The PDK used here is ASAP7 with modified .lib files: the timing, capacitance and power values were changed, while the .lef, .gds and wire RC files are unchanged. All results below are for the modified .lib, and differ from what the original PDK gives.

==> src/rtl/apb3_fabric_master_pkg.sv <==
// Shared APB3 fabric-master types: FSM state encoding, default bus widths and
// request/response records used by fabric-side requesters.
package apb3_fabric_master_pkg;

   localparam int APB_ADDR_W = 32;
   localparam int APB_DATA_W = 32;

   typedef enum logic [1:0] {
      ST_IDLE   = 2'd0,
      ST_SETUP  = 2'd1,
      ST_ACCESS = 2'd2
   } apb_state_e;

   typedef struct packed {
      logic                  write;
      logic [APB_ADDR_W-1:0] addr;
      logic [APB_DATA_W-1:0] wdata;
   } apb_req_t;

   typedef struct packed {
      logic [APB_DATA_W-1:0] rdata;
      logic                  err;
      logic                  timeout;
   } apb_rsp_t;

   // Width of a counter that must hold 0..limit; never narrower than one bit.
   function automatic int cnt_width(input int limit);
      return (limit > 0) ? $clog2(limit + 1) : 1;
   endfunction

endpackage

==> src/rtl/apb3_fabric_master.sv <==
// Fabric-side APB3 initiator: one request in, one APB3 transfer out, one response pulse back,
// with every ACCESS phase bounded by a PREADY timeout.
module apb3_fabric_master
   import apb3_fabric_master_pkg::*;
#(
   parameter int ADDR_W  = APB_ADDR_W,
   parameter int DATA_W  = APB_DATA_W,
   parameter int TIMEOUT = 255
) (
   input  logic              PCLK,
   input  logic              PRESET,
   // Request side: a request transfers on a rising edge where req_valid && req_ready.
   // req_ready is high only in IDLE; the requester holds req_valid and req_* until then.
   input  logic              req_valid,
   output logic              req_ready,
   input  logic              req_write,
   input  logic [ADDR_W-1:0] req_addr,
   input  logic [DATA_W-1:0] req_wdata,
   output logic              rsp_valid,
   output logic [DATA_W-1:0] rsp_rdata,
   output logic              rsp_err,
   output logic              rsp_timeout,
   output logic              PSEL,
   output logic              PENABLE,
   output logic              PWRITE,
   output logic [ADDR_W-1:0] PADDR,
   output logic [DATA_W-1:0] PWDATA,
   input  logic [DATA_W-1:0] PRDATA,
   input  logic              PREADY,
   input  logic              PSLVERR,
   output apb_state_e        dbg_state
);

   localparam int              CNT_W     = cnt_width(TIMEOUT);
   localparam logic [CNT_W-1:0] CNT_LIMIT = CNT_W'(TIMEOUT);
   localparam logic [CNT_W-1:0] CNT_SAT   = {CNT_W{1'b1}};

   apb_state_e        state, state_d;
   logic [CNT_W-1:0]  cnt, cnt_d, cnt_inc;
   logic              req_ready_d;
   logic              psel_d, penable_d, pwrite_d;
   logic [ADDR_W-1:0] paddr_d;
   logic [DATA_W-1:0] pwdata_d;
   logic              rsp_valid_d, rsp_err_d, rsp_timeout_d;
   logic [DATA_W-1:0] rsp_rdata_d;

   // Saturating so a disabled timeout (TIMEOUT=0) with a long stall never wraps.
   assign cnt_inc   = (cnt == CNT_SAT) ? cnt : cnt + CNT_W'(1);
   assign dbg_state = state;

   always_comb begin
      state_d       = state;
      cnt_d         = cnt;
      req_ready_d   = req_ready;
      psel_d        = PSEL;
      penable_d     = PENABLE;
      pwrite_d      = PWRITE;
      paddr_d       = PADDR;
      pwdata_d      = PWDATA;
      rsp_valid_d   = 1'b0;
      rsp_rdata_d   = rsp_rdata;
      rsp_err_d     = rsp_err;
      rsp_timeout_d = rsp_timeout;

      case (state)
         ST_IDLE: begin
            if (req_valid && req_ready) begin
               pwrite_d    = req_write;
               paddr_d     = req_addr;
               pwdata_d    = req_wdata;
               psel_d      = 1'b1;
               penable_d   = 1'b0;
               req_ready_d = 1'b0;
               cnt_d       = '0;
               state_d     = ST_SETUP;
            end
         end

         ST_SETUP: begin
            penable_d = 1'b1;
            state_d   = ST_ACCESS;
         end

         ST_ACCESS: begin
            // PREADY wins over a timeout landing on the same cycle.
            if (PREADY) begin
               psel_d        = 1'b0;
               penable_d     = 1'b0;
               rsp_valid_d   = 1'b1;
               rsp_err_d     = PSLVERR;
               rsp_timeout_d = 1'b0;
               rsp_rdata_d   = PWRITE ? '0 : PRDATA;
               req_ready_d   = 1'b1;
               state_d       = ST_IDLE;
            end else begin
               cnt_d = cnt_inc;
               if ((TIMEOUT != 0) && (cnt_inc == CNT_LIMIT)) begin
                  psel_d        = 1'b0;
                  penable_d     = 1'b0;
                  rsp_valid_d   = 1'b1;
                  rsp_err_d     = 1'b1;
                  rsp_timeout_d = 1'b1;
                  rsp_rdata_d   = '0;
                  req_ready_d   = 1'b1;
                  state_d       = ST_IDLE;
               end
            end
         end

         default: begin
            psel_d      = 1'b0;
            penable_d   = 1'b0;
            req_ready_d = 1'b1;
            state_d     = ST_IDLE;
         end
      endcase
   end

   always_ff @(posedge PCLK) begin
      if (PRESET) begin
         state       <= ST_IDLE;
         cnt         <= '0;
         req_ready   <= 1'b1;
         PSEL        <= 1'b0;
         PENABLE     <= 1'b0;
         PWRITE      <= 1'b0;
         PADDR       <= '0;
         PWDATA      <= '0;
         rsp_valid   <= 1'b0;
         rsp_rdata   <= '0;
         rsp_err     <= 1'b0;
         rsp_timeout <= 1'b0;
      end else begin
         state       <= state_d;
         cnt         <= cnt_d;
         req_ready   <= req_ready_d;
         PSEL        <= psel_d;
         PENABLE     <= penable_d;
         PWRITE      <= pwrite_d;
         PADDR       <= paddr_d;
         PWDATA      <= pwdata_d;
         rsp_valid   <= rsp_valid_d;
         rsp_rdata   <= rsp_rdata_d;
         rsp_err     <= rsp_err_d;
         rsp_timeout <= rsp_timeout_d;
      end
   end

endmodule

==> config.mk <==
export PLATFORM = asap7
export DESIGN_NAME = apb3_fabric_master
export DESIGN_NICKNAME = d
export VERILOG_FILES = /design/src/rtl/apb3_fabric_master_pkg.sv /design/src/rtl/apb3_fabric_master.sv
export SDC_FILE = /design/constraint.sdc
export NUM_CORES = 1
export LEC_CHECK = 0
export BUFFER_PORTS_ARGS = -buffer_cell BUFx2_ASAP7_75t_R
export CAP_MARGIN = 0
export CORE_MARGIN = 1.5
export CORE_UTILIZATION = 50
export CORNER = TC
export DETAILED_ROUTE_END_ITERATION = 10
export HOLD_SLACK_MARGIN = 6.0
export PLACE_DENSITY = 0.82
export SLEW_MARGIN = 40
export SYNTH_ARGS = -nofsm -noshare
export SYNTH_HDL_FRONTEND = slang
export SYNTH_SLANG_ARGS = --single-unit
export TC_NLDM_LIB_FILES = /design/modified/asap7sc7p5t_AO_RVT_TT_nldm_211120.lib /design/modified/asap7sc7p5t_INVBUF_RVT_TT_nldm_220122.lib /design/modified/asap7sc7p5t_OA_RVT_TT_nldm_211120.lib /design/modified/asap7sc7p5t_SIMPLE_RVT_TT_nldm_211120.lib /design/modified/asap7sc7p5t_SEQ_RVT_TT_nldm_220123.lib
==> constraint.sdc <==
# times in ps, capacitances in fF
create_clock -name PCLK -period 590 [get_ports PCLK]
set_clock_uncertainty 20 [all_clocks]
set_input_delay 118 -clock PCLK [delete_from_list [all_inputs] [get_ports PCLK]]
set_output_delay 118 -clock PCLK [all_outputs]
set_load 3 [all_outputs]
==> asap7_excerpts/config.mk <==
# Some lines of asap7/config.mk
# The design's config.mk overrides what is set with ?=.
export DONT_USE_CELLS          = *x1p*_ASAP7* *xp*_ASAP7*
export DONT_USE_CELLS          += SDF* ICG*
export MIN_ROUTING_LAYER       ?= M2
export MIN_CLK_ROUTING_LAYER   ?= M4
export MAX_ROUTING_LAYER       ?= M7
==> asap7_excerpts/tech.lef <==
# Some lines of asap7/lef/asap7_tech_1x_201209.lef
LAYER M2
  TYPE ROUTING ;
  DIRECTION HORIZONTAL ;
  WIDTH 0.018 ;
  PITCH 0.045 0.036 ;
END M2
LAYER M3
  TYPE ROUTING ;
  DIRECTION VERTICAL ;
  PITCH 0.036 ;
  WIDTH 0.018 ;
END M3
LAYER M4
  TYPE ROUTING ;
  DIRECTION HORIZONTAL ;
  PITCH 0.048 ;
  WIDTH 0.024 ;
END M4
LAYER M5
  TYPE ROUTING ;
  DIRECTION VERTICAL ;
  PITCH 0.048 ;
  WIDTH 0.024 ;
END M5
LAYER M6
  TYPE ROUTING ;
  DIRECTION HORIZONTAL ;
  PITCH 0.064 ;
  WIDTH 0.032 ;
END M6
LAYER M7
  TYPE ROUTING ;
  DIRECTION VERTICAL ;
  PITCH 0.064 ;
  WIDTH 0.032 ;
  TYPE ROUTING ;
  DIRECTION VERTICAL ;
END M7
# Some lines of asap7/lef/asap7sc7p5t_28_R_1x_220121a.lef
SITE asap7sc7p5t
  CLASS CORE ;
  SIZE 0.054 BY 0.270 ;
END asap7sc7p5t
==> asap7_excerpts/setRC.tcl <==
# Some lines of asap7/setRC.tcl
# Resistance in kohm and capacitance in fF, per um of wire. Final timing uses extracted values instead.
set_layer_rc -layer M2 -resistance 4.62311E-02 -capacitance 1.84542E-01
set_layer_rc -layer M3 -resistance 3.63251E-02 -capacitance 1.53955E-01
set_layer_rc -layer M4 -resistance 2.03083E-02 -capacitance 1.89434E-01
set_layer_rc -layer M5 -resistance 1.93005E-02 -capacitance 1.71593E-01
set_layer_rc -layer M6 -resistance 1.18619E-02 -capacitance 1.76146E-01
set_layer_rc -layer M7 -resistance 1.25311E-02 -capacitance 1.47030E-01
set_wire_rc -signal -resistance 3.23151E-02 -capacitance 1.73323E-01
set_wire_rc -clock -resistance 5.13971E-02 -capacitance 1.44549E-01
==> asap7_excerpts/modified/cells.lib <==
/* Modified .lib (not the original ASAP7 values) */
/* Excerpt of the modified library that the flow read. It holds, for a selection of cell families,
   the type with the most instances after synthesis of the first run. It also covers part of the
   worst setup path after synthesis of the first run. Some of that path's arcs have their delay
   table, with only the index points near the path's slews and loads. Where several tables fit an
   arc's edges, the slowest sets its delay; tables that set no delay on this path are left out. The
   other tables are samples, cut to their first index points. All files have the units and
   conditions of the first. Other cells, attributes and tables are omitted. */
/* /design/modified/asap7sc7p5t_AO_RVT_TT_nldm_211120.lib (modified) */
library (asap7sc7p5t_AO_RVT_TT_nldm_211120) {
  delay_model : table_lookup;
  capacitive_load_unit (1,ff);
  leakage_power_unit : "1pW";
  time_unit : "1ps";
  voltage_unit : "1V";
  nom_voltage : 0.7;
  lu_table_template (delay_template_7x7_x1) {
    variable_1 : input_net_transition;
    variable_2 : total_output_net_capacitance;
  }
  cell (AO211x2_ASAP7_75t_R) {
    area : 0.23328;
    pin (Y) {
      direction : output;
      function : "(A1 * A2) + (B) + (C)";
      timing () {
        related_pin : "A1";
        timing_sense : positive_unate;
        timing_type : combinational;
        cell_fall (delay_template_7x7_x1) {
          index_1 ("20, 40, 80");
          index_2 ("2.88, 5.76, 11.52");
          values ( \
            "42.0391, 49.9196, 63.7984", \
            "46.7958, 54.7926, 68.756", \
            "53.3922, 61.584, 75.852" \
          );
        }
      }
    }
    pin (A1) {
      direction : input;
      capacitance : 0.940838;
    }
    pin (A2) {
      direction : input;
      capacitance : 0.886486;
    }
    pin (B) {
      direction : input;
      capacitance : 0.852939;
    }
    pin (C) {
      direction : input;
      capacitance : 0.894264;
    }
  }
  cell (AO22x2_ASAP7_75t_R) {
    area : 0.1458;
    leakage_power () {
      value : 231.738;
    }
    pin (Y) {
      direction : output;
      function : "(A1 * A2) + (B1 * B2)";
      timing () {
        related_pin : "B1";
        timing_sense : positive_unate;
        timing_type : combinational;
        when : "(!A1 * A2 * B2)";
        cell_fall (delay_template_7x7_x1) {
          index_1 ("10, 20, 40");
          index_2 ("1.44, 2.88, 5.76");
          values ( \
            "38.1173, 42.9488, 50.907", \
            "42.1837, 47.035, 55.0511", \
            "51.3837, 56.2582, 64.1482" \
          );
        }
      }
    }
    pin (A1) {
      direction : input;
      capacitance : 0.530602;
    }
    pin (A2) {
      direction : input;
      capacitance : 0.581025;
    }
    pin (B1) {
      direction : input;
      capacitance : 0.567953;
    }
    pin (B2) {
      direction : input;
      capacitance : 0.608287;
    }
  }
}
/* /design/modified/asap7sc7p5t_INVBUF_RVT_TT_nldm_220122.lib (modified) */
library (asap7sc7p5t_INVBUF_RVT_TT_nldm_211120) {
  lu_table_template (delay_template_7x7_x1) {
    variable_1 : input_net_transition;
    variable_2 : total_output_net_capacitance;
  }
  cell (BUFx2_ASAP7_75t_R) {
    area : 0.0729;
    leakage_power () {
      value : 257.845;
    }
    pin (Y) {
      direction : output;
      function : "A";
    }
    pin (A) {
      direction : input;
      capacitance : 0.486194;
    }
  }
  cell (BUFx6f_ASAP7_75t_R) {
    area : 0.1458;
    pin (Y) {
      direction : output;
      function : "A";
      timing () {
        related_pin : "A";
        timing_sense : positive_unate;
        timing_type : combinational;
        cell_fall (delay_template_7x7_x1) {
          index_1 ("20, 40");
          index_2 ("2.88, 5.76");
          values ( \
            "18.9218, 20.8962", \
            "24.2736, 26.346" \
          );
        }
      }
    }
    pin (A) {
      direction : input;
      capacitance : 1.09461;
    }
  }
  cell (INVx1_ASAP7_75t_R) {
    area : 0.04374;
    leakage_power () {
      value : 48.0893;
    }
    pin (Y) {
      direction : output;
      function : "!A";
      timing () {
        related_pin : "A";
        timing_sense : negative_unate;
        timing_type : combinational;
        cell_rise (delay_template_7x7_x1) {
          index_1 ("5, 10");
          index_2 ("0.72, 1.44, 2.88");
          values ( \
            "9.11744, 12.9905, 20.5597", \
            "11.4832, 15.333, 22.853" \
          );
        }
      }
    }
    pin (A) {
      direction : input;
      capacitance : 0.756312;
    }
  }
}
/* /design/modified/asap7sc7p5t_OA_RVT_TT_nldm_211120.lib (modified) */
library (asap7sc7p5t_OA_RVT_TT_nldm_211120) {
  lu_table_template (delay_template_7x7_x1) {
    variable_1 : input_net_transition;
    variable_2 : total_output_net_capacitance;
  }
  power_lut_template (power_template_7x7_x1) {
    variable_1 : input_transition_time;
    variable_2 : total_output_net_capacitance;
  }
  cell (OA211x2_ASAP7_75t_R) {
    area : 0.11664;
    leakage_power () {
      value : 323.23;
    }
    pin (Y) {
      direction : output;
      function : "(A1 * B * C) + (A2 * B * C)";
      timing () {
        related_pin : "A1";
        timing_sense : positive_unate;
        timing_type : combinational;
        cell_rise (delay_template_7x7_x1) {
          index_1 ("5, 10");
          index_2 ("1.44, 2.88, 5.76");
          values ( \
            "27.8726, 32.3084, 39.7144", \
            "29.3655, 33.8069, 41.2041" \
          );
        }
      }
      internal_power () {
        related_pin : "C";
        when : "(!A1 * A2 * B)";
        rise_power (power_template_7x7_x1) {
          index_1 ("5, 10, 20");
          index_2 ("1.44, 2.88, 5.76");
          values ( \
            "0.1861, 0.192213, 0.200023", \
            "0.184151, 0.190401, 0.198748", \
            "0.182763, 0.188534, 0.196379" \
          );
        }
      }
    }
    pin (A1) {
      direction : input;
      capacitance : 0.605234;
    }
    pin (A2) {
      direction : input;
      capacitance : 0.640966;
    }
    pin (B) {
      direction : input;
      capacitance : 0.488327;
    }
    pin (C) {
      direction : input;
      capacitance : 0.501523;
    }
  }
}
/* /design/modified/asap7sc7p5t_SIMPLE_RVT_TT_nldm_211120.lib (modified) */
library (asap7sc7p5t_SIMPLE_RVT_TT_nldm_211120) {
  lu_table_template (delay_template_7x7_x1) {
    variable_1 : input_net_transition;
    variable_2 : total_output_net_capacitance;
  }
  power_lut_template (power_template_7x7_x1) {
    variable_1 : input_transition_time;
    variable_2 : total_output_net_capacitance;
  }
  cell (AND2x2_ASAP7_75t_R) {
    area : 0.08748;
    leakage_power () {
      value : 250.143;
    }
    pin (Y) {
      direction : output;
      function : "(A * B)";
      timing () {
        related_pin : "A";
        timing_sense : positive_unate;
        timing_type : combinational;
        cell_rise (delay_template_7x7_x1) {
          index_1 ("5, 10, 20");
          index_2 ("1.44, 2.88, 5.76");
          values ( \
            "20.4065, 24.1694, 30.7071", \
            "21.6785, 25.4301, 31.993", \
            "24.1028, 27.848, 34.3942" \
          );
        }
      }
    }
    pin (A) {
      direction : input;
      capacitance : 0.473659;
    }
    pin (B) {
      direction : input;
      capacitance : 0.515796;
    }
  }
  cell (NAND2x1_ASAP7_75t_R) {
    area : 0.08748;
    leakage_power () {
      value : 122.256;
    }
    pin (Y) {
      direction : output;
      function : "(!A) + (!B)";
      timing () {
        related_pin : "A";
        timing_sense : negative_unate;
        timing_type : combinational;
        cell_rise (delay_template_7x7_x1) {
          index_1 ("5, 10");
          index_2 ("0.72, 1.44");
          values ( \
            "10.2733, 13.2079", \
            "11.9716, 15.0025" \
          );
        }
      }
    }
    pin (A) {
      direction : input;
      capacitance : 1.24763;
    }
    pin (B) {
      direction : input;
      capacitance : 1.24782;
    }
  }
  cell (NOR2x1_ASAP7_75t_R) {
    area : 0.08748;
    leakage_power () {
      value : 153.457;
    }
    pin (Y) {
      direction : output;
      function : "(!A * !B)";
      timing () {
        related_pin : "A";
        timing_sense : negative_unate;
        timing_type : combinational;
        cell_rise (delay_template_7x7_x1) {
          index_1 ("5, 10");
          index_2 ("0.72, 1.44, 2.88");
          values ( \
            "14.2441, 18.55, 27.0328", \
            "16.5517, 20.8917, 29.4186" \
          );
        }
      }
    }
    pin (A) {
      direction : input;
      capacitance : 0.871183;
    }
    pin (B) {
      direction : input;
      capacitance : 0.884947;
    }
  }
  cell (OR2x2_ASAP7_75t_R) {
    area : 0.08748;
    leakage_power () {
      value : 181.725;
    }
    pin (Y) {
      direction : output;
      function : "(A) + (B)";
      internal_power () {
        related_pin : "B";
        rise_power (power_template_7x7_x1) {
          index_1 ("5, 10, 20");
          index_2 ("1.44, 2.88");
          values ( \
            "0.171217, 0.179948", \
            "0.167326, 0.175991", \
            "0.158962, 0.165154" \
          );
        }
      }
    }
    pin (A) {
      direction : input;
      capacitance : 0.506717;
    }
    pin (B) {
      direction : input;
      capacitance : 0.520764;
    }
  }
  cell (OR5x1_ASAP7_75t_R) {
    area : 0.11664;
    pin (Y) {
      direction : output;
      function : "(A) + (B) + (C) + (D) + (E)";
      timing () {
        related_pin : "D";
        timing_sense : positive_unate;
        timing_type : combinational;
        cell_fall (delay_template_7x7_x1) {
          index_1 ("40, 80");
          index_2 ("1.44, 2.88, 5.76");
          values ( \
            "83.3433, 94.157, 111.828", \
            "91.6517, 102.716, 120.584" \
          );
        }
      }
    }
    pin (A) {
      direction : input;
      capacitance : 0.516661;
    }
    pin (B) {
      direction : input;
      capacitance : 0.469667;
    }
    pin (C) {
      direction : input;
      capacitance : 0.468006;
    }
    pin (D) {
      direction : input;
      capacitance : 0.468636;
    }
    pin (E) {
      direction : input;
      capacitance : 0.505944;
    }
  }
  cell (XNOR2x2_ASAP7_75t_R) {
    area : 0.16038;
    leakage_power () {
      value : 295.671;
    }
    pin (Y) {
      direction : output;
      function : "(A * B) + (!A * !B)";
      timing () {
        related_pin : "A";
        timing_sense : positive_unate;
        timing_type : combinational;
        when : "B";
        cell_rise (delay_template_7x7_x1) {
          index_1 ("5, 10");
          index_2 ("1.44, 2.88");
          values ( \
            "34.1865, 39.956", \
            "35.989, 41.7577" \
          );
        }
      }
    }
    pin (A) {
      direction : input;
      capacitance : 1.22555;
    }
    pin (B) {
      direction : input;
      capacitance : 1.18484;
    }
  }
}
/* /design/modified/asap7sc7p5t_SEQ_RVT_TT_nldm_220123.lib (modified) */
library (asap7sc7p5t_SEQ_RVT_TT_nldm_220123) {
  lu_table_template (delay_template_7x7) {
    variable_1 : input_net_transition;
    variable_2 : total_output_net_capacitance;
  }
  power_lut_template (passive_power_template_7x1) {
    variable_1 : input_transition_time;
  }
  cell (DFFHQNx1_ASAP7_75t_R) {
    area : 0.2916;
    leakage_power () {
      value : 215.953;
    }
    pin (QN) {
      direction : output;
      function : "IQN";
      timing () {
        related_pin : "CLK";
        timing_sense : non_unate;
        timing_type : rising_edge;
        cell_fall (delay_template_7x7) {
          index_1 ("5, 10");
          index_2 ("2.88, 5.76");
          values ( \
            "89.0068, 107.771", \
            "91.6315, 110.396" \
          );
        }
      }
    }
    pin (CLK) {
      direction : input;
      capacitance : 0.526957;
      internal_power () {
        when : "(!D * !QN)";
        fall_power (passive_power_template_7x1) {
          index_1 ("5, 10, 20");
          values ( \
            "0.522192, 0.519069, 0.5137" \
          );
        }
      }
    }
    pin (D) {
      direction : input;
      capacitance : 0.620292;
    }
    ff (IQN,IQNN) {
      clocked_on : "CLK";
      next_state : "!D";
    }
  }
}
(results with the modified .lib)
Word level (Yosys, flattened, before mapping)
Cells that the tools add are included.
W data, S select, Z words.

storage, ports and cells
  memories kept = 0
  bits in read-only memories = 0
  word-level logic and storage cells = 56
  bits in writable memories = 0
  bits of input ports = 102
  register bits = 113
  latch bits = 0

operators by class
  shifts and indexed selects = 0
  divide/modulo/power cells = 0
  equal/unequal tests = 7
  $mul = 0
  reductions and logical operators = 10
  $add $sub $neg = 1
  bitwise operators = 2
  order comparisons = 0
  mux-type cells = 24

operators with widths
  operator               number
  $mux W32               3
  $mux W8                3
  $eq A8 B8 Y1 const B   2
  $pmux W8 S2            1
  $mux W1                10
  $pmux W1 S3            3
  $add A8 B1 Y8 const B  1
  $mux W2                3
  $pmux W2 S3            1
  $reduce_and A2 Y1      3
  $reduce_and A3 Y1      2
  $ne A2 B2 Y1 const B   2
  $reduce_bool A2 Y1     2
  $ne A3 B3 Y1 const B   1
  $eq A2 B1 Y1 const B   1
  $eq A2 B2 Y1 const B   1
  $logic_not A2 Y1       1
  $not A1 Y1             2
  $reduce_or A2 Y1       1
  $logic_and A1 B1 Y1    1

Longest topological paths before layout
Gate-level depths: netlist of the first run.

  word-level depth = 6
  depth in mapped cells = 7
  mapped depth without buffers = 5

Worst setup path after synthesis of the first run
OpenSTA, ideal clock, no wires.

  kind = reg2reg
  start point = register cnt[3]
  end point = register rsp_rdata[10]
  data arrival time = 443.2 ps
  clock period less this slack = 473.5 ps
  cell stages (with the launch flop) = 7
  buffers on the path = 1
  library setup time = 10.3 ps
  setup slack = 116.5 ps
  required time = 559.7 ps
  cell sequence = DFFHQNx1 > OR5x1 > OR4x1 > AO211x2 > AO22x2 > BUFx6f > AO22x2

on the way
  longest elaborated chain between the ends = 5
  elaborated cells on any way between the ends = 6

ends and longest elaborated chain
  element                                        RTL line                   source
  start: declaration                             apb3_fabric_master.sv:39   logic [CNT_W-1:0] cnt, cnt_d, cnt_inc;
  start signal: assignment                       apb3_fabric_master.sv:135  cnt <= cnt_d;
  $add A8 B1 Y8 or $eq A8 B8 Y1 (tied branches)  apb3_fabric_master.sv:48   assign cnt_inc = (cnt == CNT_SAT) ? cnt : cnt + CNT_W'(1);
  $mux W8 *                                      apb3_fabric_master.sv:48
  $eq A8 B8 Y1 *                                 apb3_fabric_master.sv:97   if ((TIMEOUT != 0) && (cnt_inc == CNT_LIMIT)) begin
  $reduce_bool A2 Y1 (no source line) *          n/a
  $reduce_and A2 Y1 (no source line) *           n/a
  end signal: assignment                         apb3_fabric_master.sv:143  rsp_rdata <= rsp_rdata_d;
  end: declaration                               apb3_fabric_master.sv:20   output logic [DATA_W-1:0] rsp_rdata,

Every way passes the cells marked *; elsewhere a longest branch is shown, timed or not.
A chain may end at the register's enable or synchronous reset.

Worst setup path in the final report of the first run
  start point = register cnt[2]
  end point = register rsp_rdata[4]

Same word-level chain as after synthesis.

The excerpt's cells in the synthesized netlist of the first run
cells by type
  library cell      number  area (µm²)
  INVx1             113     4.943
  DFFHQNx1          112     32.659
  OA211x2           69      8.048
  OR2x2             66      5.774
  AO22x2            31      4.520
  BUFx2             29      2.114
  NAND2x1           7       0.612
  NOR2x1            6       0.525
  AND2x2            5       0.437
  BUFx6f            3       0.437
  XNOR2x2           2       0.321
  AO211x2           1       0.233
  OR5x1             1       0.117
  other types (12)  40      3.966
  total             485     64.706

Cell delays on the worst setup path before layout of the first run
OpenSTA, ideal clock, no wires.

start of the path
  kind = reg2reg
  launch clock arrival = 0.0 ps

arc by arc
  library cell  pins       transitions   slew at the input (ps)  fanout  load (fF)  cell delay (ps)  arrival at the output (ps)
  DFFHQNx1      CLK to QN  rise to fall  0.0                     6       4.11       94.4             94.4
  OR5x1         D to Y     fall to fall  64.5                    4       2.87       99.3             193.7
  OR4x1         D to Y     fall to fall  47.8                    6       3.73       86.3             280.0
  AO211x2       A1 to Y    fall to fall  52.1                    5       3.79       51.4             331.3
  AO22x2        B1 to Y    fall to fall  26.4                    5       4.10       53.4             384.7
  BUFx6f        A to Y     fall to fall  28.3                    10      5.59       23.0             407.8
  AO22x2        B1 to Y    fall to fall  10.3                    1       0.62       35.5             443.2

at the end point
  data arrival time = 443.2 ps
  required time = 559.7 ps
  setup slack = 116.5 ps

(results with the modified .lib)
==> impl_results.html, run 1 <==
<table>
<tr><th>Metric</th><th>Value</th></tr>
<tr><th colspan="2">Timing</th></tr>
<tr><td>Max Slew Vio Count</td><td>0</td></tr>
<tr><td>Setup Viol. Count Final</td><td>0</td></tr>
<tr><td>Fin crit period</td><td>565 ps</td></tr>
<tr><td>Total Negative Setup Slacks</td><td>0 ps</td></tr>
<tr><td>RSZ-0062 raised after global routing</td><td>no</td></tr>
<tr><td>Fin. Hold Viols</td><td>0</td></tr>
<tr><td>Highest Clock Rate</td><td>1770 MHz</td></tr>
<tr><td>Final clock period utilization by the worst path</td><td>0.957</td></tr>
<tr><td>Worst-Margin Slew</td><td>154 ps</td></tr>
<tr><td>Worst slew margin relative to its limit</td><td>0.518</td></tr>
<tr><th colspan="2">Clocking</th></tr>
<tr><td>Post-CTS setup-driven buffer insertion count</td><td>0</td></tr>
<tr><td>Clock buffer count from CTS</td><td>9</td></tr>
<tr><td>Clock buffer depth</td><td>2</td></tr>
<tr><td>CTS tree</td><td>built</td></tr>
<tr><td>Total number of clock tree sinks</td><td>112</td></tr>
<tr><td>Clock slew seen by the registers of the worst setup and hold paths</td><td>30 ps</td></tr>
<tr><td>Skew-Pair Late Insertion Delay</td><td>60 ps</td></tr>
<tr><td>Clock Tree Root</td><td>BUFx4_ASAP7_75t_R</td></tr>
<tr><td>CTS H-tree depth</td><td>3</td></tr>
<tr><td>Number of instances resized during post-cts repair</td><td>0</td></tr>
<tr><td>Cts-stage hold buffer count</td><td>0</td></tr>
<tr><th colspan="2">Setup path</th></tr>
<tr><td>Max Fanout on Critical Path</td><td>32</td></tr>
<tr><td>Worst setup SP type</td><td>flop</td></tr>
<tr><td>Required time of the worst setup path</td><td>623 ps</td></tr>
<tr><td>WP data arrival</td><td>598 ps</td></tr>
<tr><td>Nature of the critical path endpoint</td><td>flop</td></tr>
<tr><td>Setup CP Type</td><td>flop to flop</td></tr>
<tr><th colspan="2">Placed design</th></tr>
<tr><td>Instance area at placement</td><td>80.5 µm²</td></tr>
<tr><td>Routability Congestion</td><td>0.561</td></tr>
<tr><td>Post-DP HPWL</td><td>1.21 mm</td></tr>
<tr><td>I/O Buffers</td><td>206</td></tr>
<tr><th colspan="2">Yosys</th></tr>
<tr><td>Number of distinct library cell variants in the gate-level netlist after synthesis</td><td>25</td></tr>
<tr><td>Post-synthesis sequential area ratio</td><td>0.505</td></tr>
<tr><td>Synthesized netlist net count</td><td>587</td></tr>
<tr><td>Number of cells produced by synthesis</td><td>485</td></tr>
<tr><td>Yosys reg bits</td><td>112</td></tr>
<tr><td>Average size of a mapped cell</td><td>0.133 µm²</td></tr>
<tr><td>Synth warn</td><td>1</td></tr>
<tr><td>Post-synth design cell area</td><td>64.7 µm²</td></tr>
<tr><th colspan="2">Detailed routing</th></tr>
<tr><td>DRC violation count after routing</td><td>0</td></tr>
<tr><td>Final wirelength</td><td>1.55 mm</td></tr>
<tr><td>Vias post-DR</td><td>4959</td></tr>
<tr><td>Number of DRC markers after the initial detailed-route iteration</td><td>120</td></tr>
<tr><td>DR WL/cell</td><td>2.03 µm</td></tr>
<tr><td>Antenna-violating nets left</td><td>0</td></tr>
<tr><td>Pre-Repair DR Iteration Count</td><td>3</td></tr>
<tr><td>Via density per instance</td><td>6.48</td></tr>
<tr><th colspan="2">GRT</th></tr>
<tr><td>Overall routing resource usage</td><td>0.0897</td></tr>
<tr><td>Global routing usage on M4</td><td>0.0532</td></tr>
<tr><td>Global route overflow</td><td>0</td></tr>
<tr><td>Top Usage Layer GRT</td><td>M2</td></tr>
<tr><td>First-pass GRT wire length</td><td>2.39 mm</td></tr>
<tr><td>Number of global-route vias before repair</td><td>4588</td></tr>
<tr><td>M2 Resource Use GR</td><td>0.188</td></tr>
<tr><td>GRT M3 Usage</td><td>0.155</td></tr>
<tr><td>Pin count of the biggest net entering global routing</td><td>59</td></tr>
<tr><th colspan="2">Floorplan</th></tr>
<tr><td>Standard-cell row count</td><td>41</td></tr>
<tr><td>Die ar.</td><td>207 µm²</td></tr>
<tr><td>Width of the die</td><td>14.4 µm</td></tr>
<tr><td>Area of the core</td><td>126 µm²</td></tr>
<tr><td>Number of top-level design ports</td><td>207</td></tr>
<tr><td>Chip height</td><td>14.4 µm</td></tr>
<tr><td>Initial core utilization</td><td>0.515</td></tr>
<tr><th colspan="2">Power</th></tr>
<tr><td>Worst IR drop on VDD</td><td>0.00226 V</td></tr>
<tr><td>Leakage power of the design</td><td>0.109 µW</td></tr>
<tr><td>Power density over the cells</td><td>5890 nW/µm²</td></tr>
<tr><th colspan="2">Outcome</th></tr>
<tr><td>Status</td><td>complete, no violations</td></tr>
<tr><th colspan="2">Finish</th></tr>
<tr><td>Area growth from synthesis to layout</td><td>26.8%</td></tr>
<tr><td>Share of cells above drive strength 1</td><td>0.600</td></tr>
<tr><td>Final instance area</td><td>82.1 µm²</td></tr>
<tr><td># diodes</td><td>0</td></tr>
<tr><td>Total number of nets in the final design</td><td>780</td></tr>
<tr><th colspan="2">Worst hold path</th></tr>
<tr><td>Path class of the lowest-slack min-delay path</td><td>input port to flop</td></tr>
<tr><th colspan="2">Run</th></tr>
<tr><td>Max-cap violations</td><td>0</td></tr>
</table>
==> cells in the mapped netlist, drive strengths merged <==
master,number,area [µm²]
AND2,5,0.437
AND3,3,0.262
AND4,1,0.102
AND5,1,0.117
AO21,9,0.787
AO211,1,0.233
AO22,33,4.78
AO32,1,0.117
AOI21,4,0.467
BUF,33,2.64
DFFHQN,112,32.7
INV,113,4.94
NAND2,7,0.612
NOR2,6,0.525
OA21,4,0.408
OA211,69,8.05
OAI21,2,0.233
OR2,66,5.77
OR3,7,0.612
OR4,5,0.510
OR5,1,0.117
XNOR2,2,0.321
==> stage by stage <==
stage	power [µW]	hold slack [ps]	std cells	utilization	setup slack, ps
after floorplan	333	78.9	485	-	116
after global placement	370	78.7	747	0.639	49.7
after detailed placement	373	78.3	749	0.641	36.0
after CTS	486	52.4	765	0.654	30.3
after global routing	498	49.1	765	0.654	12.2
final	483	53.3	765	0.654	25.5
==> layout by cell type (no fill, tap or decap) <==
| cell type | n |
|---|---|
| OR5x1_ASAP7_75t_R | 1 |
| XNOR2x2_ASAP7_75t_R | 2 |
| BUFx3_ASAP7_75t_R | 5 |
| INVx4_ASAP7_75t_R | 3 |
| NOR2x1_ASAP7_75t_R | 6 |
| OR4x1_ASAP7_75t_R | 5 |
| AO211x2_ASAP7_75t_R | 1 |
| BUFx6f_ASAP7_75t_R | 4 |
| AND4x1_ASAP7_75t_R | 1 |
| AND3x1_ASAP7_75t_R | 3 |
| AO21x1_ASAP7_75t_R | 9 |
| INVx2_ASAP7_75t_R | 2 |
| OR2x2_ASAP7_75t_R | 66 |
| AO32x1_ASAP7_75t_R | 1 |
| DFFHQNx1_ASAP7_75t_R | 112 |
| AO22x2_ASAP7_75t_R | 31 |
| AND5x1_ASAP7_75t_R | 1 |
| AOI21x1_ASAP7_75t_R | 4 |
| AO22x1_ASAP7_75t_R | 2 |
| BUFx2_ASAP7_75t_R | 206 |
| OA211x2_ASAP7_75t_R | 69 |
| INVx1_ASAP7_75t_R | 112 |
| BUFx4_ASAP7_75t_R | 12 |
| NAND2x1_ASAP7_75t_R | 7 |
| OR3x1_ASAP7_75t_R | 7 |
| OA21x2_ASAP7_75t_R | 4 |
| OAI21x1_ASAP7_75t_R | 2 |
| AND2x2_ASAP7_75t_R | 5 |
==> power breakdown <==
group,total (µW),internal [µW],switching [µW]
Combinational,125,59.9,65.2
Sequential,238,230,7.27
Clock,120,42.6,77.5
==> worst paths after layout <==
kind | startpoint | endpoint | slack, ps | depth (start not counted)
setup / recovery | cnt[2]$_SDFFE_PP0P_ | rsp_rdata[4]$_SDFFE_PP0P_ | 25 | 5
hold / removal | PRDATA[7] | rsp_rdata[7]$_SDFFE_PP0P_ | 53 | 2
setup reg to reg | cnt[2]$_SDFFE_PP0P_ | rsp_rdata[4]$_SDFFE_PP0P_ | 25 | 5
hold reg to reg | rsp_rdata[5]$_SDFFE_PP0P_ | rsp_rdata[5]$_SDFFE_PP0P_ | 78 | 2
==> state kept, by name (all words and copies together) (netlist names) <==
name and flops:
cnt 8, PWRITE 1, rsp_rdata 32, dbg_state 2
rsp_timeout 1, rsp_valid 1, rsp_err 1, req_ready 1
PSEL 1, PWDATA 32, PADDR 32
==> cells by family (layout without fill, tap and decap cells) <==
| logic type | after synthesis | in the layout | share of synthesized area |
|---|---|---|---|
| buffers and inverters | 146 | 344 | 0.117 |
| AOI/OAI and AO/OA | 123 | 123 | 0.233 |
| DFF | 112 | 112 | 0.505 |
| and+or+nand+nor | 102 | 102 | 0.140 |
| xor gates and xnor gates | 2 | 2 | 0.00496 |
==> cell type report <==
class	instances	area (µm²)
well taps	82	2.39
fillers	643	43.5
repair buffers	215	16.0
inverters	113	4.96
multi-input cells	227	24.5
clock inverters	4	0.321
flip-flops and latches	112	32.7
clock buffers	12	1.22
==> metal layers <==
layer / vias up / routed length (µm)
M1: 1954 / -
M2: 2502 / 569
M3: 371 / 639
M4: 128 / 204
M5: 2 / 137
M6: 2 / 0
M7: - / 0
==> critical path: stages, from the launching register on <==
cell                  delay (ps)
DFFHQNx1_ASAP7_75t_R         115
OR5x1_ASAP7_75t_R            104
OR4x1_ASAP7_75t_R             91
AO211x2_ASAP7_75t_R           54
AO22x2_ASAP7_75t_R            96
AO22x2_ASAP7_75t_R            73
Power figures use the tool's default switching activity.
==> run 2, diff against run 1 <==
Settings changed: PLACE_DENSITY 0.82 to not set, PLACE_DENSITY_LB_ADDON set to 0.3.
(results with the modified .lib)
==> impl_results.html, run 2 (synthesis gave the netlist of run 1 again) <==
<table>
<tr><th>Metric</th><th>Value</th></tr>
<tr><th colspan="2">Clocking</th></tr>
<tr><td>Clock buffer depth</td><td>2 (unchanged)</td></tr>
<tr><td>Total number of clock tree sinks</td><td>112 (unchanged)</td></tr>
<tr><td>Number of instances resized during post-cts repair</td><td>0 (unchanged)</td></tr>
<tr><td>Clock Tree Root</td><td>BUFx4_ASAP7_75t_R</td></tr>
<tr><td>Clock slew seen by the registers of the worst setup and hold paths</td><td>28 ps (about the same)</td></tr>
<tr><td>Cts-stage hold buffer count</td><td>0 (unchanged)</td></tr>
<tr><td>Clock buffer count from CTS</td><td>9 (unchanged)</td></tr>
<tr><td>Skew-Pair Late Insertion Delay</td><td>59 ps (-2 ps)</td></tr>
<tr><td>CTS tree</td><td>built</td></tr>
<tr><td>Post-CTS setup-driven buffer insertion count</td><td>0 (unchanged)</td></tr>
<tr><td>CTS H-tree depth</td><td>3 (unchanged)</td></tr>
<tr><th colspan="2">GRT</th></tr>
<tr><td>First-pass GRT wire length</td><td>2.40 mm (+0.29%)</td></tr>
<tr><td>Pin count of the biggest net entering global routing</td><td>54 (-8.5%)</td></tr>
<tr><td>Number of global-route vias before repair</td><td>4705 (+2.6%)</td></tr>
<tr><td>Overall routing resource usage</td><td>0.0903 (+0.000589)</td></tr>
<tr><td>Global route overflow</td><td>0 (unchanged)</td></tr>
<tr><th colspan="2">Finish</th></tr>
<tr><td>Commonest cells after routing, fill and taps aside</td><td>206 x BUFx2_ASAP7_75t_R, 112 x DFFHQNx1_ASAP7_75t_R, 112 x INVx1_ASAP7_75t_R, 69 x OA211x2_ASAP7_75t_R, 66 x OR2x2_ASAP7_75t_R</td></tr>
<tr><td>Total number of nets in the final design</td><td>785 (+0.64%)</td></tr>
<tr><td>Leading registers by flop count</td><td>PADDR (32), PWDATA (32), rsp_rdata (32)</td></tr>
<tr><td>Final core area utilization</td><td>0.659 (+0.00499)</td></tr>
<tr><td># diodes</td><td>0 (unchanged)</td></tr>
<tr><td>Share of cells above drive strength 1</td><td>0.603 (+0.00233)</td></tr>
<tr><td>Most common library cell in the layout ignoring fill and taps</td><td>BUFx2_ASAP7_75t_R</td></tr>
<tr><td>FILL cells</td><td>635 (-1.2%)</td></tr>
<tr><td>Area growth from synthesis to layout</td><td>27.8%</td></tr>
<tr><th colspan="2">Floorplan</th></tr>
<tr><td>Area of the core</td><td>126 µm² (unchanged)</td></tr>
<tr><td>Die ar.</td><td>207 µm² (unchanged)</td></tr>
<tr><td>Initial core utilization</td><td>0.515 (unchanged)</td></tr>
<tr><td>Standard-cell row count</td><td>41 (unchanged)</td></tr>
<tr><td>Width of the die</td><td>14.4 µm (unchanged)</td></tr>
<tr><td>Number of top-level design ports</td><td>207 (unchanged)</td></tr>
<tr><td>Chip height</td><td>14.4 µm (unchanged)</td></tr>
<tr><th colspan="2">Setup path</th></tr>
<tr><td>Cell-by-cell listing of the critical path</td><td>BUFx3, OR5x1, OR4x1, AO211x2, AO22x2, BUFx6f, AO22x2</td></tr>
<tr><td>Setup CP Type</td><td>flop to flop</td></tr>
<tr><td>Dominant cell type by count on the critical path</td><td>AO22x2_ASAP7_75t_R</td></tr>
<tr><td>WP data arrival</td><td>557 ps (-41 ps)</td></tr>
<tr><td>Count of buffering cells on the critical path with inverters included</td><td>2 (+2)</td></tr>
<tr><td>Required time of the worst setup path</td><td>625 ps (about the same)</td></tr>
<tr><td>Nature of the critical path endpoint</td><td>flop</td></tr>
<tr><td>Cell type group with the largest total delay on the critical path</td><td>simple AND/OR/NAND/NOR gates</td></tr>
<tr><td>Crit-path max cell delay</td><td>91 ps (-24 ps)</td></tr>
<tr><td>Worst setup SP type</td><td>flop</td></tr>
<tr><td>Slowest cell on the critical path</td><td>OR4x1_ASAP7_75t_R</td></tr>
<tr><td>Max Fanout on Critical Path</td><td>17 (-47%)</td></tr>
<tr><th colspan="2">Timing</th></tr>
<tr><td>Worst-Margin Slew</td><td>141 ps (-13.5 ps)</td></tr>
<tr><td>Fin. Hold Viols</td><td>0 (unchanged)</td></tr>
<tr><td>Final clock period utilization by the worst path</td><td>0.885 (-0.0717)</td></tr>
<tr><td>Worst slew margin relative to its limit</td><td>0.561 (+0.0421)</td></tr>
<tr><td>RSZ-0062 raised after global routing</td><td>no</td></tr>
<tr><td>Highest Clock Rate</td><td>1910 MHz (+8.1%)</td></tr>
<tr><td>Total Negative Setup Slacks</td><td>0 ps (unchanged)</td></tr>
<tr><td>Worst hold slack</td><td>55.1 ps (+1.82 ps)</td></tr>
<tr><td>Fin crit period</td><td>522 ps (-42.3 ps)</td></tr>
<tr><td>Max Slew Vio Count</td><td>0 (unchanged)</td></tr>
<tr><td>Setup Viol. Count Final</td><td>0 (unchanged)</td></tr>
<tr><th colspan="2">Outcome</th></tr>
<tr><td>Status</td><td>complete, no violations</td></tr>
<tr><th colspan="2">Detailed routing</th></tr>
<tr><td>Sum of M3 wire segment lengths after detailed routing</td><td>634 µm (-0.78%)</td></tr>
<tr><td>DR WL/cell</td><td>2.04 µm (+0.38%)</td></tr>
<tr><td>Length of routed wiring on M2</td><td>597 µm (+4.9%)</td></tr>
<tr><td>Routed length on M4</td><td>201 µm (-1.5%)</td></tr>
<tr><td>Number of DRC markers after the initial detailed-route iteration</td><td>132 (+10%)</td></tr>
<tr><td>Pre-Repair DR Iteration Count</td><td>4 (+1)</td></tr>
<tr><td>Vias post-DR</td><td>4951 (-0.16%)</td></tr>
<tr><td>DRC violation count after routing</td><td>0 (unchanged)</td></tr>
<tr><td>Final wirelength</td><td>1.57 mm (+0.90%)</td></tr>
<tr><td>Antenna-violating nets left</td><td>0 (unchanged)</td></tr>
<tr><td>Via density per instance</td><td>6.44 (-0.68%)</td></tr>
<tr><th colspan="2">Placed design</th></tr>
<tr><td>Routability Congestion</td><td>0.572 (+2.0%)</td></tr>
<tr><td>I/O Buffers</td><td>206 (unchanged)</td></tr>
<tr><td>Post-DP HPWL</td><td>1.22 mm (+1.3%)</td></tr>
<tr><th colspan="2">Run</th></tr>
<tr><td>Max-cap violations</td><td>0 (unchanged)</td></tr>
<tr><th colspan="2">Power</th></tr>
<tr><td>Power density over the cells</td><td>5990 nW/µm² (+1.7%)</td></tr>
<tr><td>Leakage power of the design</td><td>0.112 µW (+2.6%)</td></tr>
<tr><td>Worst IR drop on VDD</td><td>0.00252 V (+12%)</td></tr>
<tr><th colspan="2">Worst hold path</th></tr>
<tr><td>Path class of the lowest-slack min-delay path</td><td>input port to flop</td></tr>
</table>
run 2: cell count changes in the layout (fill, tap and decap cells not counted):
cell,delta
BUFx16f_ASAP7_75t_R,+1
BUFx3_ASAP7_75t_R,+6
INVx4_ASAP7_75t_R,-3
INVx2_ASAP7_75t_R,+1
BUFx6f_ASAP7_75t_R,+2
BUFx4_ASAP7_75t_R,-3
run 2: report_power, final:
| part | leakage, µW | switching, µW | internal, µW | total [µW] |
|---|---|---|---|---|
| Sequential | 0.0235 | 7.18 | 231 | 238 |
| Combinational | 0.0842 | 65.8 | 59.6 | 125 |
| Clock | 0.00425 | 74.5 | 57.6 | 132 |
| Total | 0.112 | 147 | 348 | 495 |
run 2: metrics by stage:
step / power (µW) / worst slack, ps / area [µm²] / cells
finish: 495 / 67.8 / 82.7 / 769
global route: 510 / 56.7 / 82.7 / 769
CTS: 498 / 71.9 / 82.7 / 769
detailed placement: 372 / 78.7 / 80.9 / 754
global placement: 371 / 87.6 / 80.6 / 752
floorplan: 333 / 116 / 64.7 / 485
run 2: worst register-to-register path, stage by stage, from the launching register on:
cell and delay [ps]:
DFFHQNx1_ASAP7_75t_R 80, BUFx3_ASAP7_75t_R 26, OR5x1_ASAP7_75t_R 90, OR4x1_ASAP7_75t_R 91
AO211x2_ASAP7_75t_R 55, AO22x2_ASAP7_75t_R 74, BUFx6f_ASAP7_75t_R 42, AO22x2_ASAP7_75t_R 42
run 2: final timing paths:
path | start | to | slack, ps | cells past startpoint
worst min-delay path | PRDATA[18] | rsp_rdata[18]$_SDFFE_PP0P_ | 55 | 2
worst min register to register | rsp_rdata[8]$_SDFFE_PP0P_ | rsp_rdata[8]$_SDFFE_PP0P_ | 77 | 2
worst max-delay path | cnt[3]$_SDFFE_PP0P_ | rsp_rdata[5]$_SDFFE_PP0P_ | 68 | 7
worst max register to register | cnt[3]$_SDFFE_PP0P_ | rsp_rdata[5]$_SDFFE_PP0P_ | 68 | 7
run 2: area by class of cell:
class	count	area, µm²	share of cell area
sequential	112	32.7	0.395
inverter	113	4.96	0.0600
multi-input combinational	227	24.5	0.296
clock inverter	2	0.117	0.00141
timing repair buffer	220	16.4	0.199
tap	82	2.39	0.0289
clock buffer	13	1.68	0.0203
run 2: routing by layer:
metal | GRT usage | up-vias | share of wire
M1 | - | 1963 | -
M2 | 0.196 | 2473 | 0.38
M3 | 0.154 | 384 | 0.41
M4 | 0.0474 | 131 | 0.13
M5 | 0.0531 | 0 | 0.084
M6 | 0 | 0 | 0
M7 | 0 | - | 0
==> run 3, diff against run 2 <==
Settings changed: CORE_UTILIZATION 50 to 53.
Clock period 590 ps to 660 ps, I/O delays scaled along.
(results with the modified .lib)
==> impl_results.html, run 3 (synthesis gave the netlist of run 1 again) <==
<table>
<tr><th>Metric</th><th>Value</th></tr>
<tr><th colspan="2">Finish</th></tr>
<tr><td>Final core area utilization</td><td>0.694 (+0.0352)</td></tr>
<tr><td>Leading registers by flop count</td><td>PADDR (32), PWDATA (32), rsp_rdata (32)</td></tr>
<tr><td>FILL cells</td><td>609 (-4.1%)</td></tr>
<tr><td>Area occupied by registers</td><td>32.7 µm² (unchanged)</td></tr>
<tr><td>Area growth from synthesis to layout</td><td>27.6%</td></tr>
<tr><td>Multi-input gate area in the final layout</td><td>24.5 µm² (unchanged)</td></tr>
<tr><td>Share of cells above drive strength 1</td><td>0.600 (-0.00233)</td></tr>
<tr><td># diodes</td><td>0 (unchanged)</td></tr>
<tr><td>Total number of nets in the final design</td><td>780 (-0.64%)</td></tr>
<tr><td>Final cell count without fillers</td><td>763 (-0.78%)</td></tr>
<tr><td>Most common library cell in the layout ignoring fill and taps</td><td>BUFx2_ASAP7_75t_R</td></tr>
<tr><td>Commonest cells after routing, fill and taps aside</td><td>206 x BUFx2_ASAP7_75t_R, 112 x DFFHQNx1_ASAP7_75t_R, 112 x INVx1_ASAP7_75t_R, 69 x OA211x2_ASAP7_75t_R, 66 x OR2x2_ASAP7_75t_R</td></tr>
<tr><th colspan="2">GRT</th></tr>
<tr><td>Number of global-route vias before repair</td><td>4645 (-1.3%)</td></tr>
<tr><td>First-pass GRT wire length</td><td>2.30 mm (-4.3%)</td></tr>
<tr><td>Overall routing resource usage</td><td>0.0903 (about the same)</td></tr>
<tr><td>Pin count of the biggest net entering global routing</td><td>75 (+39%)</td></tr>
<tr><td>Global route overflow</td><td>0 (unchanged)</td></tr>
<tr><th colspan="2">Clocking</th></tr>
<tr><td>Number of instances resized during post-cts repair</td><td>0 (unchanged)</td></tr>
<tr><td>Clock Tree Root</td><td>BUFx4_ASAP7_75t_R</td></tr>
<tr><td>Skew-Pair Late Insertion Delay</td><td>58 ps (about the same)</td></tr>
<tr><td>Clock slew seen by the registers of the worst setup and hold paths</td><td>30 ps (about the same)</td></tr>
<tr><td>Clock buffer depth</td><td>2 (unchanged)</td></tr>
<tr><td>CTS tree</td><td>built</td></tr>
<tr><td>Clock buffer count from CTS</td><td>9 (unchanged)</td></tr>
<tr><td>Total number of clock tree sinks</td><td>112 (unchanged)</td></tr>
<tr><td>Cts-stage hold buffer count</td><td>0 (unchanged)</td></tr>
<tr><td>CTS H-tree depth</td><td>3 (unchanged)</td></tr>
<tr><td>Post-CTS setup-driven buffer insertion count</td><td>0 (unchanged)</td></tr>
<tr><th colspan="2">Timing</th></tr>
<tr><td>RSZ-0062 raised after global routing</td><td>no</td></tr>
<tr><td>Fin crit period</td><td>568 ps (+45.7 ps)</td></tr>
<tr><td>Setup Viol. Count Final</td><td>0 (unchanged)</td></tr>
<tr><td>Worst hold slack</td><td>67.9 ps (+12.8 ps)</td></tr>
<tr><td>Fin. Hold Viols</td><td>0 (unchanged)</td></tr>
<tr><td>Final clock period utilization by the worst path</td><td>0.860 (-0.0247)</td></tr>
<tr><td>Worst-Margin Slew</td><td>158 ps (+17.3 ps)</td></tr>
<tr><td>Max Slew Vio Count</td><td>0 (unchanged)</td></tr>
<tr><td>Highest Clock Rate</td><td>1760 MHz (-8.0%)</td></tr>
<tr><td>Total Negative Setup Slacks</td><td>0 ps (unchanged)</td></tr>
<tr><td>Worst slew margin relative to its limit</td><td>0.507 (-0.0540)</td></tr>
<tr><th colspan="2">Detailed routing</th></tr>
<tr><td>Pre-Repair DR Iteration Count</td><td>4 (unchanged)</td></tr>
<tr><td>DRC violation count after routing</td><td>0 (unchanged)</td></tr>
<tr><td>Vias post-DR</td><td>4869 (-1.7%)</td></tr>
<tr><td>Final wirelength</td><td>1.52 mm (-2.9%)</td></tr>
<tr><td>Antenna-violating nets left</td><td>0 (unchanged)</td></tr>
<tr><td>DR WL/cell</td><td>1.99 µm (-2.1%)</td></tr>
<tr><td>Via density per instance</td><td>6.38 (-0.88%)</td></tr>
<tr><td>Number of DRC markers after the initial detailed-route iteration</td><td>201 (+52%)</td></tr>
<tr><th colspan="2">Power</th></tr>
<tr><td>Power density over the cells</td><td>5450 nW/µm² (-9.1%)</td></tr>
<tr><td>Worst IR drop on VDD</td><td>0.00383 V (+52%)</td></tr>
<tr><td>Leakage power of the design</td><td>0.112 µW (-0.29%)</td></tr>
<tr><td>Post-layout total power</td><td>450 µW (-9.2%)</td></tr>
<tr><th colspan="2">Placed design</th></tr>
<tr><td>Routability Congestion</td><td>0.549 (-3.9%)</td></tr>
<tr><td>I/O Buffers</td><td>206 (unchanged)</td></tr>
<tr><td>DP Cell Count</td><td>747 (-0.93%)</td></tr>
<tr><td>Post-DP HPWL</td><td>1.18 mm (-3.3%)</td></tr>
<tr><th colspan="2">Floorplan</th></tr>
<tr><td>Standard-cell row count</td><td>40 (-2.4%)</td></tr>
<tr><td>Chip height</td><td>14.0 µm (-2.3%)</td></tr>
<tr><td>Area of the core</td><td>119 µm² (-5.2%)</td></tr>
<tr><td>Number of top-level design ports</td><td>207 (unchanged)</td></tr>
<tr><td>Initial core utilization</td><td>0.544 (+0.0284)</td></tr>
<tr><td>Die ar.</td><td>197 µm² (-4.5%)</td></tr>
<tr><td>Width of the die</td><td>14.0 µm (-2.3%)</td></tr>
<tr><th colspan="2">Run</th></tr>
<tr><td>Max-cap violations</td><td>0 (unchanged)</td></tr>
<tr><th colspan="2">Setup path</th></tr>
<tr><td>Max Fanout on Critical Path</td><td>32 (+15)</td></tr>
<tr><td>WP data arrival</td><td>600 ps (+43 ps)</td></tr>
<tr><td>Nature of the critical path endpoint</td><td>flop</td></tr>
<tr><td>Setup CP Type</td><td>flop to flop</td></tr>
<tr><td>Required time of the worst setup path</td><td>692 ps (+68 ps)</td></tr>
<tr><td>Worst setup SP type</td><td>flop</td></tr>
<tr><th colspan="2">Outcome</th></tr>
<tr><td>Status</td><td>complete, no violations</td></tr>
<tr><th colspan="2">Worst hold path</th></tr>
<tr><td>Path class of the lowest-slack min-delay path</td><td>input port to flop</td></tr>
</table>
## run 3: cell types whose count changed in the layout (fill, tap and decap cells not counted)
cell and change:
BUFx3_ASAP7_75t_R -8, BUFx6f_ASAP7_75t_R +4, BUFx4_ASAP7_75t_R +1, INVx2_ASAP7_75t_R -1
## run 3: where the power goes
part | switching (µW) | total (µW) | internal [µW]
clock network | 66.4 | 125 | 58.2
logic | 58.2 | 112 | 53.7
registers | 6.80 | 213 | 206
total | 131 | 450 | 318
## run 3: final cells by class
| class | count | share of cell area |
|---|---|---|
| flip-flops and latches | 112 | 0.396 |
| multi-input cells | 227 | 0.296 |
| repair buffers | 215 | 0.196 |
| inverters | 113 | 0.0600 |
| well taps | 80 | 0.0283 |
| clock buffers | 15 | 0.0233 |
| clock inverters | 1 | 0.000706 |
## run 3: per-layer routing
| layer | wire [µm] | global-route usage |
|---|---|---|
| M4 | 242 | 0.0555 |
| M3 | 581 | 0.147 |
| M5 | 142 | 0.0525 |
| M6 | 0 | 0 |
| M7 | 0 | 0 |
| M2 | 554 | 0.198 |
## run 3: worst paths after layout
path         cells past startpoint                 startpoint  slack, ps                    endpoint
max reg2reg                      5        cnt[1]$_SDFFE_PP0P_         92  rsp_rdata[21]$_SDFFE_PP0P_
max                              5        cnt[1]$_SDFFE_PP0P_         92  rsp_rdata[21]$_SDFFE_PP0P_
min reg2reg                      2  rsp_rdata[9]$_SDFFE_PP0P_         77   rsp_rdata[9]$_SDFFE_PP0P_
min                              2                  PRDATA[9]         68   rsp_rdata[9]$_SDFFE_PP0P_
## run 3: through the flow
step           cell area (µm²)  worst slack, ps
2_1_floorplan             64.7              186
3_3_place_gp              79.8              114
3_5_place_dp              80.6              105
4_1_cts                   82.6             98.9
5_1_grt                   82.6             81.0
6_report                  82.6             92.1
## run 3: worst max-delay path, stage by stage, from the launching register on
cell,delay [ps]
DFFHQNx1_ASAP7_75t_R,115
OR5x1_ASAP7_75t_R,104
OR4x1_ASAP7_75t_R,92
AO211x2_ASAP7_75t_R,54
AO22x2_ASAP7_75t_R,94
AO22x2_ASAP7_75t_R,74
